### config.mk
export PLATFORM = ihp-sg13g2
export DESIGN_NAME = fetch_unit
export DESIGN_NICKNAME = d
export VERILOG_FILES = /design/src/rtl/fetch_unit.sv
export SDC_FILE = /design/constraint.sdc
export NUM_CORES = 1
export LEC_CHECK = 0
export BUFFER_PORTS_ARGS = -buffer_cell sg13g2_buf_4
export CAP_MARGIN = 20
export CORE_AREA = 30 30 156 159
export CTS_BUF_LIST = sg13g2_buf_4
export DETAILED_ROUTE_END_ITERATION = 10
export DIE_AREA = 0 0 186 189
export MAX_ROUTING_LAYER = Metal4
export SKIP_LAST_GASP = 1
export SLEW_MARGIN = 10
export SYNTH_ARGS = -nofsm -noshare
export SYNTH_HDL_FRONTEND = slang
export SYNTH_SLANG_ARGS = --single-unit
### constraint.sdc
create_clock -name clock -period 1.5 [get_ports clock]
set_clock_uncertainty 0.05 [all_clocks]
set_input_delay 0.3 -clock clock [delete_from_list [all_inputs] [get_ports clock]]
set_output_delay 0.3 -clock clock [all_outputs]
set_load 0.005 [all_outputs]
### src/rtl/fetch_unit.sv
// fetch_unit: program counter, instruction fetch / instruction register and
// run/stop control. It is stepped by the 5-phase one-hot sequencer bus, and
// start/stop requests only take effect on instruction boundaries.
module fetch_unit #(
    parameter int ADDR_W   = 12,
    parameter int INSTR_W  = 16,
    parameter int RESET_PC = 0,
    parameter int CNT_W    = 16
) (
    input  logic               clock,
    input  logic               reset,
    input  logic [4:0]         phase_bus,
    input  logic               exec,
    input  logic               halt_req,
    input  logic               branch_taken,
    input  logic [ADDR_W-1:0]  branch_target,
    output logic [ADDR_W-1:0]  imem_addr,
    input  logic [INSTR_W-1:0] imem_data,
    output logic [ADDR_W-1:0]  pc,
    output logic [INSTR_W-1:0] instr,
    output logic               running,
    output logic               retire,
    output logic [CNT_W-1:0]   retired_cnt,
    output logic               phase_err
);

    typedef enum logic {ST_STOP = 1'b0, ST_RUN = 1'b1} state_t;

    localparam logic [ADDR_W-1:0] PC_INIT = ADDR_W'(RESET_PC);

    state_t state, state_nxt;
    logic   exec_q;
    logic   start_pend;
    logic   stop_pend;
    logic   phase_ok;
    logic   exec_edge;
    logic   start_now;
    logic   step_now;
    logic   stop_now;

    // A cycle whose phase bus is not exactly one-hot (including all-zero while
    // the sequencer is still held in reset) does nothing, and its exec edge is lost.
    assign phase_ok  = $onehot(phase_bus);
    assign exec_edge = exec & ~exec_q & phase_ok;

    // The start is taken on P0 so that this instruction's fetch uses the same P0.
    assign start_now = (state == ST_STOP) & phase_ok & phase_bus[0] & (start_pend | exec_edge);
    // A P4 in RUN always finishes the instruction, even when a stop comes with it.
    assign step_now  = (state == ST_RUN) & phase_ok & phase_bus[4];
    assign stop_now  = step_now & (halt_req | stop_pend | exec_edge);

    // Instruction memory is read synchronously, so the address is the live PC.
    assign imem_addr = pc;
    assign running   = (state == ST_RUN);

    // Run/stop state register
    always_ff @(posedge clock) begin
        if (!reset) state <= ST_STOP;
        else        state <= state_nxt;
    end

    // Next-state: start on a boundary P0, stop after a boundary P4
    always_comb begin
        state_nxt = state;
        case (state)
            ST_STOP: if (start_now) state_nxt = ST_RUN;
            ST_RUN:  if (stop_now)  state_nxt = ST_STOP;
            default: state_nxt = ST_STOP;
        endcase
    end

    // Pending start/stop requests, held until the next instruction boundary
    always_ff @(posedge clock) begin
        if (!reset) begin
            start_pend <= 1'b0;
            stop_pend  <= 1'b0;
        end else begin
            if (start_now)
                start_pend <= 1'b0;
            else if ((state == ST_STOP) && exec_edge)
                start_pend <= 1'b1;

            if (stop_now)
                stop_pend <= 1'b0;
            else if ((state == ST_RUN) && exec_edge)
                stop_pend <= 1'b1;
        end
    end

    // PC, instruction register, retire bookkeeping and the phase-error flag.
    // exec_q resets to 1 so an exec held across reset needs a fresh press.
    always_ff @(posedge clock) begin
        if (!reset) begin
            pc          <= PC_INIT;
            instr       <= '0;
            retire      <= 1'b0;
            retired_cnt <= '0;
            phase_err   <= 1'b0;
            exec_q      <= 1'b1;
        end else begin
            exec_q    <= exec;
            phase_err <= ~phase_ok;
            retire    <= step_now;
            if ((state == ST_RUN) && phase_ok && phase_bus[1])
                instr <= imem_data;
            if (step_now) begin
                pc          <= branch_taken ? branch_target : pc + ADDR_W'(1);
                retired_cnt <= retired_cnt + CNT_W'(1);
            end
        end
    end

endmodule
==> impl_results.md, run 1 <==
* WP buf/inv at 2
* CTS tree: done
* Drt via density at between 5 and 6
* Tot GR Track Use at about 6.2%
* Max-fanout violation count at 0
* Layout net count at about 500
* Reg-to-reg slack, setup at about 0.25 ns
* Global-route wire length before repair at between 15000 and 20000 µm
* Slew @ Worst Pin at between 0.3 and 0.4 ns
* Vias in the first global route at 2569
* Die X at 186 µm
* Synth cell types at 28
* Post-DP HPWL at approximately 9800 µm
* Commonest non-fill, non-tap cell in the layout: buf_4
* Worst-Skew Late Latency at between 0.2 and 0.25 ns
* Reg2reg end: imem_addr[6]
* WP data arrival at between 1 and 1.5 ns
* Synthesized flop and latch total at 50
* CP top delay family: simple AND/OR/NAND/NOR gates
* CTS HTree Levels at 3
* Worst-path fanout max at 7
* Hold path endpoint: exec_q
* CTS buffer count at 9
* Setup_tns at 0 ns
* Postcts setup bufs at 0
* CP Launch Type: flip-flop
* Starting Density at 29.67%
* Seq/Total Area, Yosys at a little over 50%
* Hold Violations, Final at 0
* Port-buffer cells at 96
* Clock sink total at 50
* Crit Path Class: reg -> reg
* Final setup fails at 0
* Diode count at 0
* Largest net degree at the start of global routing at 9
* F_max at ~0.8 GHz
* Period minus WS final at between 1 and 1.5 ns
* Cts hold-fix bufs at 0
* FILL cells at 1026
* Depth of the most critical reg-to-reg path at 7
* Vias at between 2000 and 2500
* Resized Gates After CTS at 0
* Design area at ~6700 µm²
* Worst stage delay on the critical path at 0.31 ns
* P per Cell Area at around 370 nW/µm²
* Max cap viols at 0
* Antenna-violating nets left at 0
* Synthesized area at about 4800 µm²
* RSZ-0062 raised after global routing: no
* Initial drt markers at approximately 100
* # rows at 34
* Initial antenna violation count at 0
* Reg area at between 2000 and 2500 µm²
* Die Ht at 189 µm
* Hold Path Stages at 2
* Core area at 16160 µm²
* Critical-path cell list: buf_1, nand2b_1, nor4_2, buf_1, o21ai_1, nand3_1, o21ai_1
* Max-slew headroom at 85.30%
* Routed length per placed instance at between 20 and 30 µm
* Die Footprint at 35150 µm²
* Congestion Overflow GR at 0
* CP Capture Type: flip-flop
* Worst hold path class: in -> reg
* Max Slew Vio Count at 0
* Synth warnings at 1
* Ports at 97
* Multi-input logic area at 2048 µm²
* Leak at roughly 0.63 µW
* Routability Congestion at between 0.7 and 0.8
* Final wirelength at around 12000 µm
* Layout cell share with drive strength beyond 1 at roughly a quarter
* Clock slew at reported path FFs at roughly 0.05 ns
* Synth-to-Final Area Change at 39.99%
* Tap Count at 0
* Worst-case clock buffer depth at 2
* Post-route DRC at 0
* Drt first pass iters at 4
* Synth Instances at between 300 and 400
* Syn Area/Cell at about 16 µm²
* Required time of the critical path at 1.56 ns
* Status: finished clean
* RR Startpoint: running
* Placed Instance Area at roughly 6500 µm²
* Hold_sp: exec
* Maximum VDD drop at ~4600 µV
* Root Buffer: buf_4
* Tcrit/Tclk final at ~83%
* Slowest-stage cell, CP: nor4_2
* Commonest non-fill, non-tap cells in the layout: buf_4 (105), dfrbpq_1 (50), tiehi (50), a21oi_1 (34), o21ai_1 (28)
sequential cells by signal, summed over array words and instances, names as in the netlist:
register and flops:
running 1, phase_err 1, imem_addr 12, retire 1
exec_q 1, retired_cnt 16, instr 16, start_pend 1
stop_pend 1
Yosys cell counts, drive strengths merged:
master  instances  area [µm²]
a22oi           6       65.09
and4            5       72.58
nand2          23       166.9
and3            4       50.80
or2             2       18.14
dfrbpq         50        2449
xnor2           5       72.58
mux2            1       18.14
and2           12       108.9
nand4           8       87.09
buf            30       241.3
nor3            8       72.58
nand2b         21       190.5
inv             9       48.99
nand3           9       81.65
tiehi           1       7.258
nor2b           6       58.06
a21oi          34       308.4
nor4            5       65.32
a221oi          1       14.52
xor2            9       130.6
or3             3       38.10
o21ai          28       254.0
nor2           24       174.2
logic make-up (layout without fill, tap and decap cells):
| group | Yosys count | after routing | synth area share, % |
|---|---|---|---|
| AND/OR/NAND/NOR | 130 | 130 | 24.71 |
| AO/OA/AOI/OAI | 69 | 69 | 13.39 |
| flip-flops | 50 | 50 | 51.08 |
| buffers and inverters | 39 | 151 | 6.054 |
| XOR/XNOR | 14 | 14 | 4.238 |
| other | 1 | 50 | 0.1514 |
| multiplexers | 1 | 1 | 0.3784 |
final cells by class:
class	instances	area share (%)
clock buffers	9	1.946
clock inverters	6	0.4865
inverters	9	0.7297
multi-input cells	214	30.51
flip-flops and latches	50	36.49
tie cells	50	5.405
repair buffers	127	24.43
stage by stage:
step	total power, µW	hold WS, ns	utilization, %	cells	setup slack (ns)
after floorplan	1876	0.2160	-	353	0.2772
after global placement	1952	0.2297	40.53	450	0.1284
after detailed placement	1954	0.2332	40.53	450	0.1001
after CTS	2494	0.1636	41.54	465	0.2491
after global routing	2548	0.1472	41.54	465	0.1136
final	2460	0.1799	41.54	465	0.2492
worst max-delay path by stage:
stage | depth (start not counted) | to | startpoint | slack, ns
after detailed placement | 7 | retired_cnt[8] | phase_bus[4] | 0.10
after CTS | 6 | retired_cnt[8] | retired_cnt[0] | 0.25
after global placement | 7 | retired_cnt[8] | phase_bus[4] | 0.13
after global routing | 5 | imem_addr[8] | running | 0.11
final | 7 | imem_addr[6] | running | 0.25
after floorplan | 6 | retired_cnt[15] | phase_bus[4] | 0.28
layer usage:
metal | GRT usage [%] | wire [µm] | vias to the layer above
Metal5 | - | 0 | -
Metal4 | 0 | 73 | 0
Metal3 | 7.819 | 5776 | 15
Metal2 | 10.50 | 5871 | 1051
Metal1 | - | - | 1336
report_power, final:
| part | internal, µW | switching [µW] |
|---|---|---|
| sequential | 1800 | 0.792 |
| clock | 233 | 297 |
| combinational | 69.8 | 61.7 |
| total | 2100 | 360 |
Power figures use the tool's default switching activity.
==> run 2: changes to the inputs <==
--- a/config.mk
+++ b/config.mk
@@ -5,12 +5,13 @@
 export SDC_FILE = /design/constraint.sdc
 export NUM_CORES = 1
 export LEC_CHECK = 0
+export ABC_AREA = 1
 export BUFFER_PORTS_ARGS = -buffer_cell sg13g2_buf_4
 export CAP_MARGIN = 20
-export CORE_AREA = 30 30 156 159
+export CORE_AREA = 30 30 154 157
 export CTS_BUF_LIST = sg13g2_buf_4
 export DETAILED_ROUTE_END_ITERATION = 10
-export DIE_AREA = 0 0 186 189
+export DIE_AREA = 0 0 184 187
 export MAX_ROUTING_LAYER = Metal4
 export SKIP_LAST_GASP = 1
 export SLEW_MARGIN = 10
==> constraint.sdc (replaced) <==
create_clock -name clock -period 1 [get_ports clock]
set_clock_uncertainty 0.05 [all_clocks]
set_input_delay 0.2 -clock clock [delete_from_list [all_inputs] [get_ports clock]]
set_output_delay 0.2 -clock clock [all_outputs]
set_load 0.005 [all_outputs]
==> impl_results.md, run 2 <==
* Tcrit/Tclk final at 133.4% (+50 points)
* Status: finished with violations
* Maximum VDD drop at 7648 µV (+67%)
* Layout net count at 585 (+17%)
* Vias at 2625 (+9.3%)
* CP Launch Type: flip-flop
* Max Slew Vio Count at 0 (unchanged)
* Routability Congestion at 0.7098 (+0.95%)
* Post-Place Setup Slack at -0.3893 ns (-0.4894 ns)
* Final setup fails at 48 (+48)
* Final wirelength at 12530 µm (+6.9%)
* Yosys top cell by area: dfrbpq_1
* Drt first pass iters at 6 (+2)
* Clock power frac at 21.6% (about the same)
* Drt via density at 4.764 (-7.8%)
* Post-route DRC at 0 (unchanged)
* Yosys top cell area share at 52.59% (+1.5 points)
* Required time of the critical path at 1.07 ns (-0.49 ns)
* Worst-path fanout max at 5 (-2)
* Period minus WS final at 1.334 ns (+0.08296 ns)
* Hold Path Stages at 3 (+1)
* Die X at 184 µm (-1.1%)
* Initial antenna violation count at 0 (unchanged)
* Post-synth top cells: dfrbpq_1 (50), inv_1 (42), a21oi_1 (35), nand2_1 (31)
* Largest net degree at the start of global routing at 9 (unchanged)
* Clock slew at reported path FFs at 0.05 ns (about the same)
* Ports at 97 (unchanged)
* Hold Violations, Final at 0 (unchanged)
* Hold WS at 0.07329 ns (-0.1066 ns)
* Worst-Skew Late Latency at 0.24 ns (about the same)
* # rows at 33 (-2.9%)
* Routed length per placed instance at 22.74 µm (-9.8%)
* Worst-case clock buffer depth at 2 (unchanged)
* Initial drt markers at 66 (-36%)
* Synthesized flop and latch total at 50 (unchanged)
* Synth warnings at 1 (unchanged)
* F_max at 0.7498 GHz (-6.2%)
* Die Footprint at 34410 µm² (-2.1%)
* Synth area leaders: dfrbpq_1 (53%), a21oi_1 (6.8%), o21ai_1 (5.6%)
* Global-route wire length before repair at 18560 µm (+4.7%)
* Post-DP HPWL at 10040 µm (+1.9%)
* CTS HTree Levels at 3 (unchanged)
* CTS buffer count at 9 (unchanged)
* Slew @ Worst Pin at 0.2268 ns (-0.1418 ns)
* NetSw at 600.5 µW (+67%)
* Diode count at 0 (unchanged)
* Root Buffer: buf_4
* Commonest non-fill, non-tap cells in the layout: buf_4 (105), buf_1 (68), tiehi (50), dfrbpq_1 (47), inv_1 (42)
* Clock sink total at 50 (unchanged)
* Core area at 15390 µm² (-4.8%)
* Starting Density at 30.27% (+0.60 points)
* Logic pwr share at 7.4% (+2.1 points)
* CP Capture Type: flip-flop
* Vias in the first global route at 2736 (+6.5%)
* Synth cell types at 29 (+3.6%)
* Multi-input logic area at 2010 µm² (-1.9%)
* Synth-to-Final Area Change at 71.37%
* Die Ht at 187 µm (-1.1%)
* Congestion Overflow GR at 0 (unchanged)
* CTS tree: done
* Max cap viols at 0 (unchanged)
* Top-count cell post-synth: dfrbpq_1
* Switching share of power at 15.76% (+1.1 points)
* Seq pwr share at 71.0% (-2.1 points)
* Reg area at 2455 µm² (+0.22%)
* Int Power at 3209 µW (+53%)
* Tot GR Track Use at 6.753% (+0.52 points)
* Crit Path Class: reg -> reg
* WP data arrival at 1.40 ns (+0.09 ns)
* Antenna-violating nets left at 0 (unchanged)
* Commonest non-fill, non-tap cell in the layout: buf_4
* P per Cell Area at 477.4 nW/µm² (+30%)
* Port-buffer cells at 96 (unchanged)
* Cts hold-fix bufs at 0 (unchanged)
* Syn Area/Cell at 14.88 µm² (-5.7%)
* Tap Count at 0 (unchanged)
* PnR worst setup slack at -0.3338 ns (-0.5830 ns)
* Most used flip-flop cell after synthesis: dfrbpq_1
* Max-slew headroom at 90.96% (+5.7 points)
* Layout cell share with drive strength beyond 1 at 39.02% (+15 points)
* FILL cells at 868 (-15%)
* Synthesized area at 4658 µm² (-2.9%)
* Synth Instances at 313 (+3.0%)
* Worst hold path class: in -> reg
* Leak at 0.5297 µW (-15%)
* RSZ-0062 raised after global routing: yes
* Seq/Total Area, Yosys at 52.59% (+1.5 points)
* Setup_tns at -6.582 ns (-6.582 ns)
* Max-fanout violation count at 0 (unchanged)
* Depth of the most critical reg-to-reg path at 10 (+3)
* Failing checks: setup timing
-- run 2: cells by family after synthesis --
logic type / Yosys count / share of synthesized area [%]
other: 1 / 0.1558
AO/OA/AOI/OAI: 69 / 13.87
buffers and inverters: 69 / 9.544
XOR/XNOR: 4 / 1.247
AND/OR/NAND/NOR: 120 / 22.59
flip-flops: 50 / 52.59
-- run 2: cell type report --
class | count | share of cell area (%)
tie cells | 50 | 4.546
clock inverters | 6 | 0.4092
inverters | 43 | 3.273
flip-flops and latches | 50 | 30.76
multi-input cells | 193 | 25.19
repair buffers | 200 | 34.19
clock buffers | 9 | 1.637
-- run 2: repair_timing --
action / CTS / global route
endpoints found under the setup margin: 46 / 56
pin swaps: 32 / 37
gates cloned: 0 / 0
endpoints found under the hold margin: 0 / 0
resized for setup: 47 / 49
setup buffers: 32 / 19
-- run 2: worst max-delay path, stage by stage, from the launching register on --
cell and delay [ns]:
dfrbpq_1 0.20, inv_2 0.03, nor3_2 0.11, nand2_2 0.07
nor3_2 0.11, nand4_1 0.12, buf_2 0.11, nor3_2 0.16
buf_1 0.12, a21oi_2 0.06, nor3_2 0.07
-- run 2: power groups by stage --
stage	Combinational (µW)	Sequential (µW)	Clock, µW
after global routing	309	2700	943
final	282	2710	823
after CTS	265	2700	863
after detailed placement	235	2750	0
after floorplan	100	2750	0
after global placement	233	2750	0
-- run 2: routing by layer --
| metal | up-vias | wire (µm) | GRT usage, % | part of all wire [%] |
|---|---|---|---|---|
| Metal1 | 1474 | - | - | - |
| Metal2 | 1129 | 6883 | 12.01 | 55 |
| Metal3 | 22 | 5546 | 7.893 | 44 |
| Metal4 | 0 | 99 | 0 | 0.79 |
| Metal5 | - | 0 | - | 0 |
-- run 2: path summary, 6_finish.rpt --
| check | end | slack (ns) | startpoint |
|---|---|---|---|
| max | retired_cnt[14] | -0.33 | retired_cnt[4] |
| min | exec_q | 0.07 | exec |
| max reg2reg | retired_cnt[14] | -0.33 | retired_cnt[4] |
| min reg2reg | instr[10] | 0.24 | instr[10] |
-- run 2: per-stage QoR --
stage	power, µW	cells	util, %	instance area (µm²)
2_1_floorplan	2847	362	-	5131
3_3_place_gp	2980	507	45.09	6938
3_5_place_dp	2981	507	45.09	6938
4_1_cts	3831	542	49.59	7631
5_1_grt	3952	551	51.87	7982
6_report	3810	551	51.87	7982
==> run 3: changes to the inputs <==
--- a/config.mk
+++ b/config.mk
@@ -8,11 +8,12 @@
 export ABC_AREA = 1
 export BUFFER_PORTS_ARGS = -buffer_cell sg13g2_buf_4
 export CAP_MARGIN = 20
-export CORE_AREA = 30 30 154 157
+export CORE_AREA = 25 25 149 152
 export CTS_BUF_LIST = sg13g2_buf_4
 export DETAILED_ROUTE_END_ITERATION = 10
-export DIE_AREA = 0 0 184 187
+export DIE_AREA = 0 0 174 177
 export MAX_ROUTING_LAYER = Metal4
+export REMOVE_ABC_BUFFERS = 1
 export SKIP_LAST_GASP = 1
 export SLEW_MARGIN = 10
 export SYNTH_ARGS = -nofsm -noshare
==> impl_results.md, run 3 (synthesis gave the netlist of run 2 again) <==
* Routability Congestion at 0.6585 (-7.2%)
* Cell mode on critical path: nor3_2
* Period minus WS final at 1.331 ns (-0.002361 ns)
* Wire length on Metal4 at 33 µm (-67%)
* Vias in the first global route at 2703 (-1.2%)
* Layout net count at 569 (-2.7%)
* Tap Count at 0 (unchanged)
* Max-fanout violation count at 0 (unchanged)
* Routed length per placed instance at 22.06 µm (-3.0%)
* # rows at 33 (unchanged)
* Root Buffer: buf_4
* Worst stage delay on the critical path at 0.20 ns (about the same)
* DR WL Metal3 at 4961 µm (-11%)
* Final wirelength at 11800 µm (-5.8%)
* Maximum VDD drop at 15180 µV (+98%)
* Non-filler cells, final at 535 (-2.9%)
* CTS tree: done
* Vias at 2574 (-1.9%)
* Failing checks: setup timing
* Seq pwr share at 71.8% (+0.8 points)
* Max-slew headroom at 92.15% (+1.2 points)
* Die Footprint at 30800 µm² (-10%)
* CTS buffer count at 9 (unchanged)
* Layout cell share with drive strength beyond 1 at 36.45% (-2.6 points)
* Cts hold-fix bufs at 0 (unchanged)
* Worst-Skew Late Latency at 0.23 ns (about the same)
* Port-buffer cells at 96 (unchanged)
* RSZ-0062 raised after global routing: yes
* Post-DP HPWL at 9344 µm (-6.9%)
* Congestion Overflow GR at 0 (unchanged)
* Worst-path fanout max at 4 (-1)
* Largest net degree at the start of global routing at 9 (unchanged)
* Tot GR Track Use at 6.946% (+0.19 points)
* Hold Violations, Final at 0 (unchanged)
* Clock power frac at 21.1% (-0.5 points)
* Max Slew Vio Count at 0 (unchanged)
* Initial antenna violation count at 0 (unchanged)
* Final setup fails at 48 (unchanged)
* PnR worst setup slack at -0.3314 ns (+0.002361 ns)
* Required time of the critical path at 1.07 ns (about the same)
* Placed cell count at 502 (-0.99%)
* Commonest non-fill, non-tap cell in the layout: buf_4
* Initial drt markers at 73 (+11%)
* Clock slew at reported path FFs at 0.05 ns (about the same)
* NetSw at 570.5 µW (-5.0%)
* Leak at 0.5337 µW (+0.77%)
* Status: finished with violations
* Crit Path Class: reg -> reg
* Commonest non-fill, non-tap cells in the layout: buf_4 (106), buf_1 (58), tiehi (50), dfrbpq_1 (48), inv_1 (41)
* Core area at 15390 µm² (unchanged)
* Worst-case clock buffer depth at 2 (unchanged)
* Tcrit/Tclk final at 133.1% (-0.24 points)
* P per Cell Area at 493.8 nW/µm² (+3.4%)
* CTS HTree Levels at 3 (unchanged)
* Drt first pass iters at 4 (-2)
* Reg area at 2453 µm² (about the same)
* Logic pwr share at 7.1% (-0.3 points)
* Die Ht at 177 µm (-5.3%)
* Diode count at 0 (unchanged)
* Starting Density at 30.27% (unchanged)
* Drt via density at 4.811 (+0.99%)
* CP Capture Type: flip-flop
* DRT Metal2 WL at 6805 µm (-1.1%)
* Antenna-violating nets left at 0 (unchanged)
* Int Power at 3199 µW (-0.31%)
* Slowest-stage cell, CP: dfrbpq_2
* Synth-to-Final Area Change at 63.93%
* Post-route DRC at 0 (unchanged)
* Total power at 3770 µW (-1.1%)
* F_max at 0.7511 GHz (+0.18%)
* Switching share of power at 15.13% (-0.63 points)
* Critical-path cell list: inv_2, nor3_2, buf_1, nand2_2, nor3_2, nand4_1, buf_2, nor3_2, buf_1, a21oi_1, nor2b_1
* Die X at 174 µm (-5.4%)
* FILL cells at 933 (+7.5%)
* Multi-input logic area at 1927 µm² (-4.2%)
* Global-route wire length before repair at 17480 µm (-5.8%)
* WP data arrival at 1.41 ns (about the same)
* Worst hold path class: in -> reg
* Slew @ Worst Pin at 0.1968 ns (-0.03000 ns)
* Clock sink total at 50 (unchanged)
* Ports at 97 (unchanged)
* CP Launch Type: flip-flop
* Max cap viols at 0 (unchanged)
==> run 3: cell count changes in the layout (fill, tap and decap cells not counted), sizes merged <==
cell / before / now
buf: 209 / 193
==> run 3: power groups by stage <==
stage               Clock [µW]  Combinational (µW)  Sequential [µW]
floorplan                    0                80.8             2750
global placement             0                 230             2750
detailed placement           0                 232             2750
CTS                        839                 251             2700
global route               912                 293             2700
finish                     796                 267             2710
==> run 3: stage by stage <==
stage                     hold slack (ns)  cell area, µm²  TNS [ns]  setup slack (ns)  util (%)
final                             0.08306            7635    -7.080           -0.3314     49.62
after global routing              0.07121            7635    -11.31           -0.4240     49.62
after CTS                         0.06722            7310    -5.552           -0.3067     47.51
after detailed placement           0.2294            6793    -17.72           -0.4411     44.15
after global placement             0.2270            6793    -15.82           -0.3971     44.15
after floorplan                    0.2160            4808    -23.89           -0.6481         -
==> run 3: metal layers <==
layer,global-route usage [%],up-vias,part of all wire [%]
Metal5,-,-,0
Metal4,0,0,0.28
Metal3,7.923,14,42
Metal2,12.61,1125,58
Metal1,-,1435,-
==> run 3: repair_timing <==
item,in CTS,in global routing
gates resized for setup,43,43
pin swaps,14,21
setup buffers,8,14
endpoints found under the setup margin,47,54
==> run 3: cell type report <==
cell class / count / area share [%]
timing repair buffer: 184 / 32.34
sequential: 50 / 32.13
multi-input combinational: 193 / 25.24
tie: 50 / 4.753
inverter: 43 / 3.398
clock buffer: 9 / 1.711
clock inverter: 6 / 0.4278
==> run 3: worst max-delay path: cells and delay by family (launching register included) <==
family	cells	cell delay (ns)
AO/OA/AOI/OAI	1	0.06
flip-flops	1	0.20
AND/OR/NAND/NOR	6	0.56
buffers and inverters	4	0.35
==> run 3: worst paths after layout <==
kind,startpoint,to,slack (ns),depth (start not counted)
worst max-delay path,retired_cnt[2],retired_cnt[13],-0.33,11
worst min-delay path,branch_target[10],imem_addr[10],0.08,3
worst max register to register,retired_cnt[2],retired_cnt[13],-0.33,11
worst min register to register,instr[2],instr[2],0.25,2
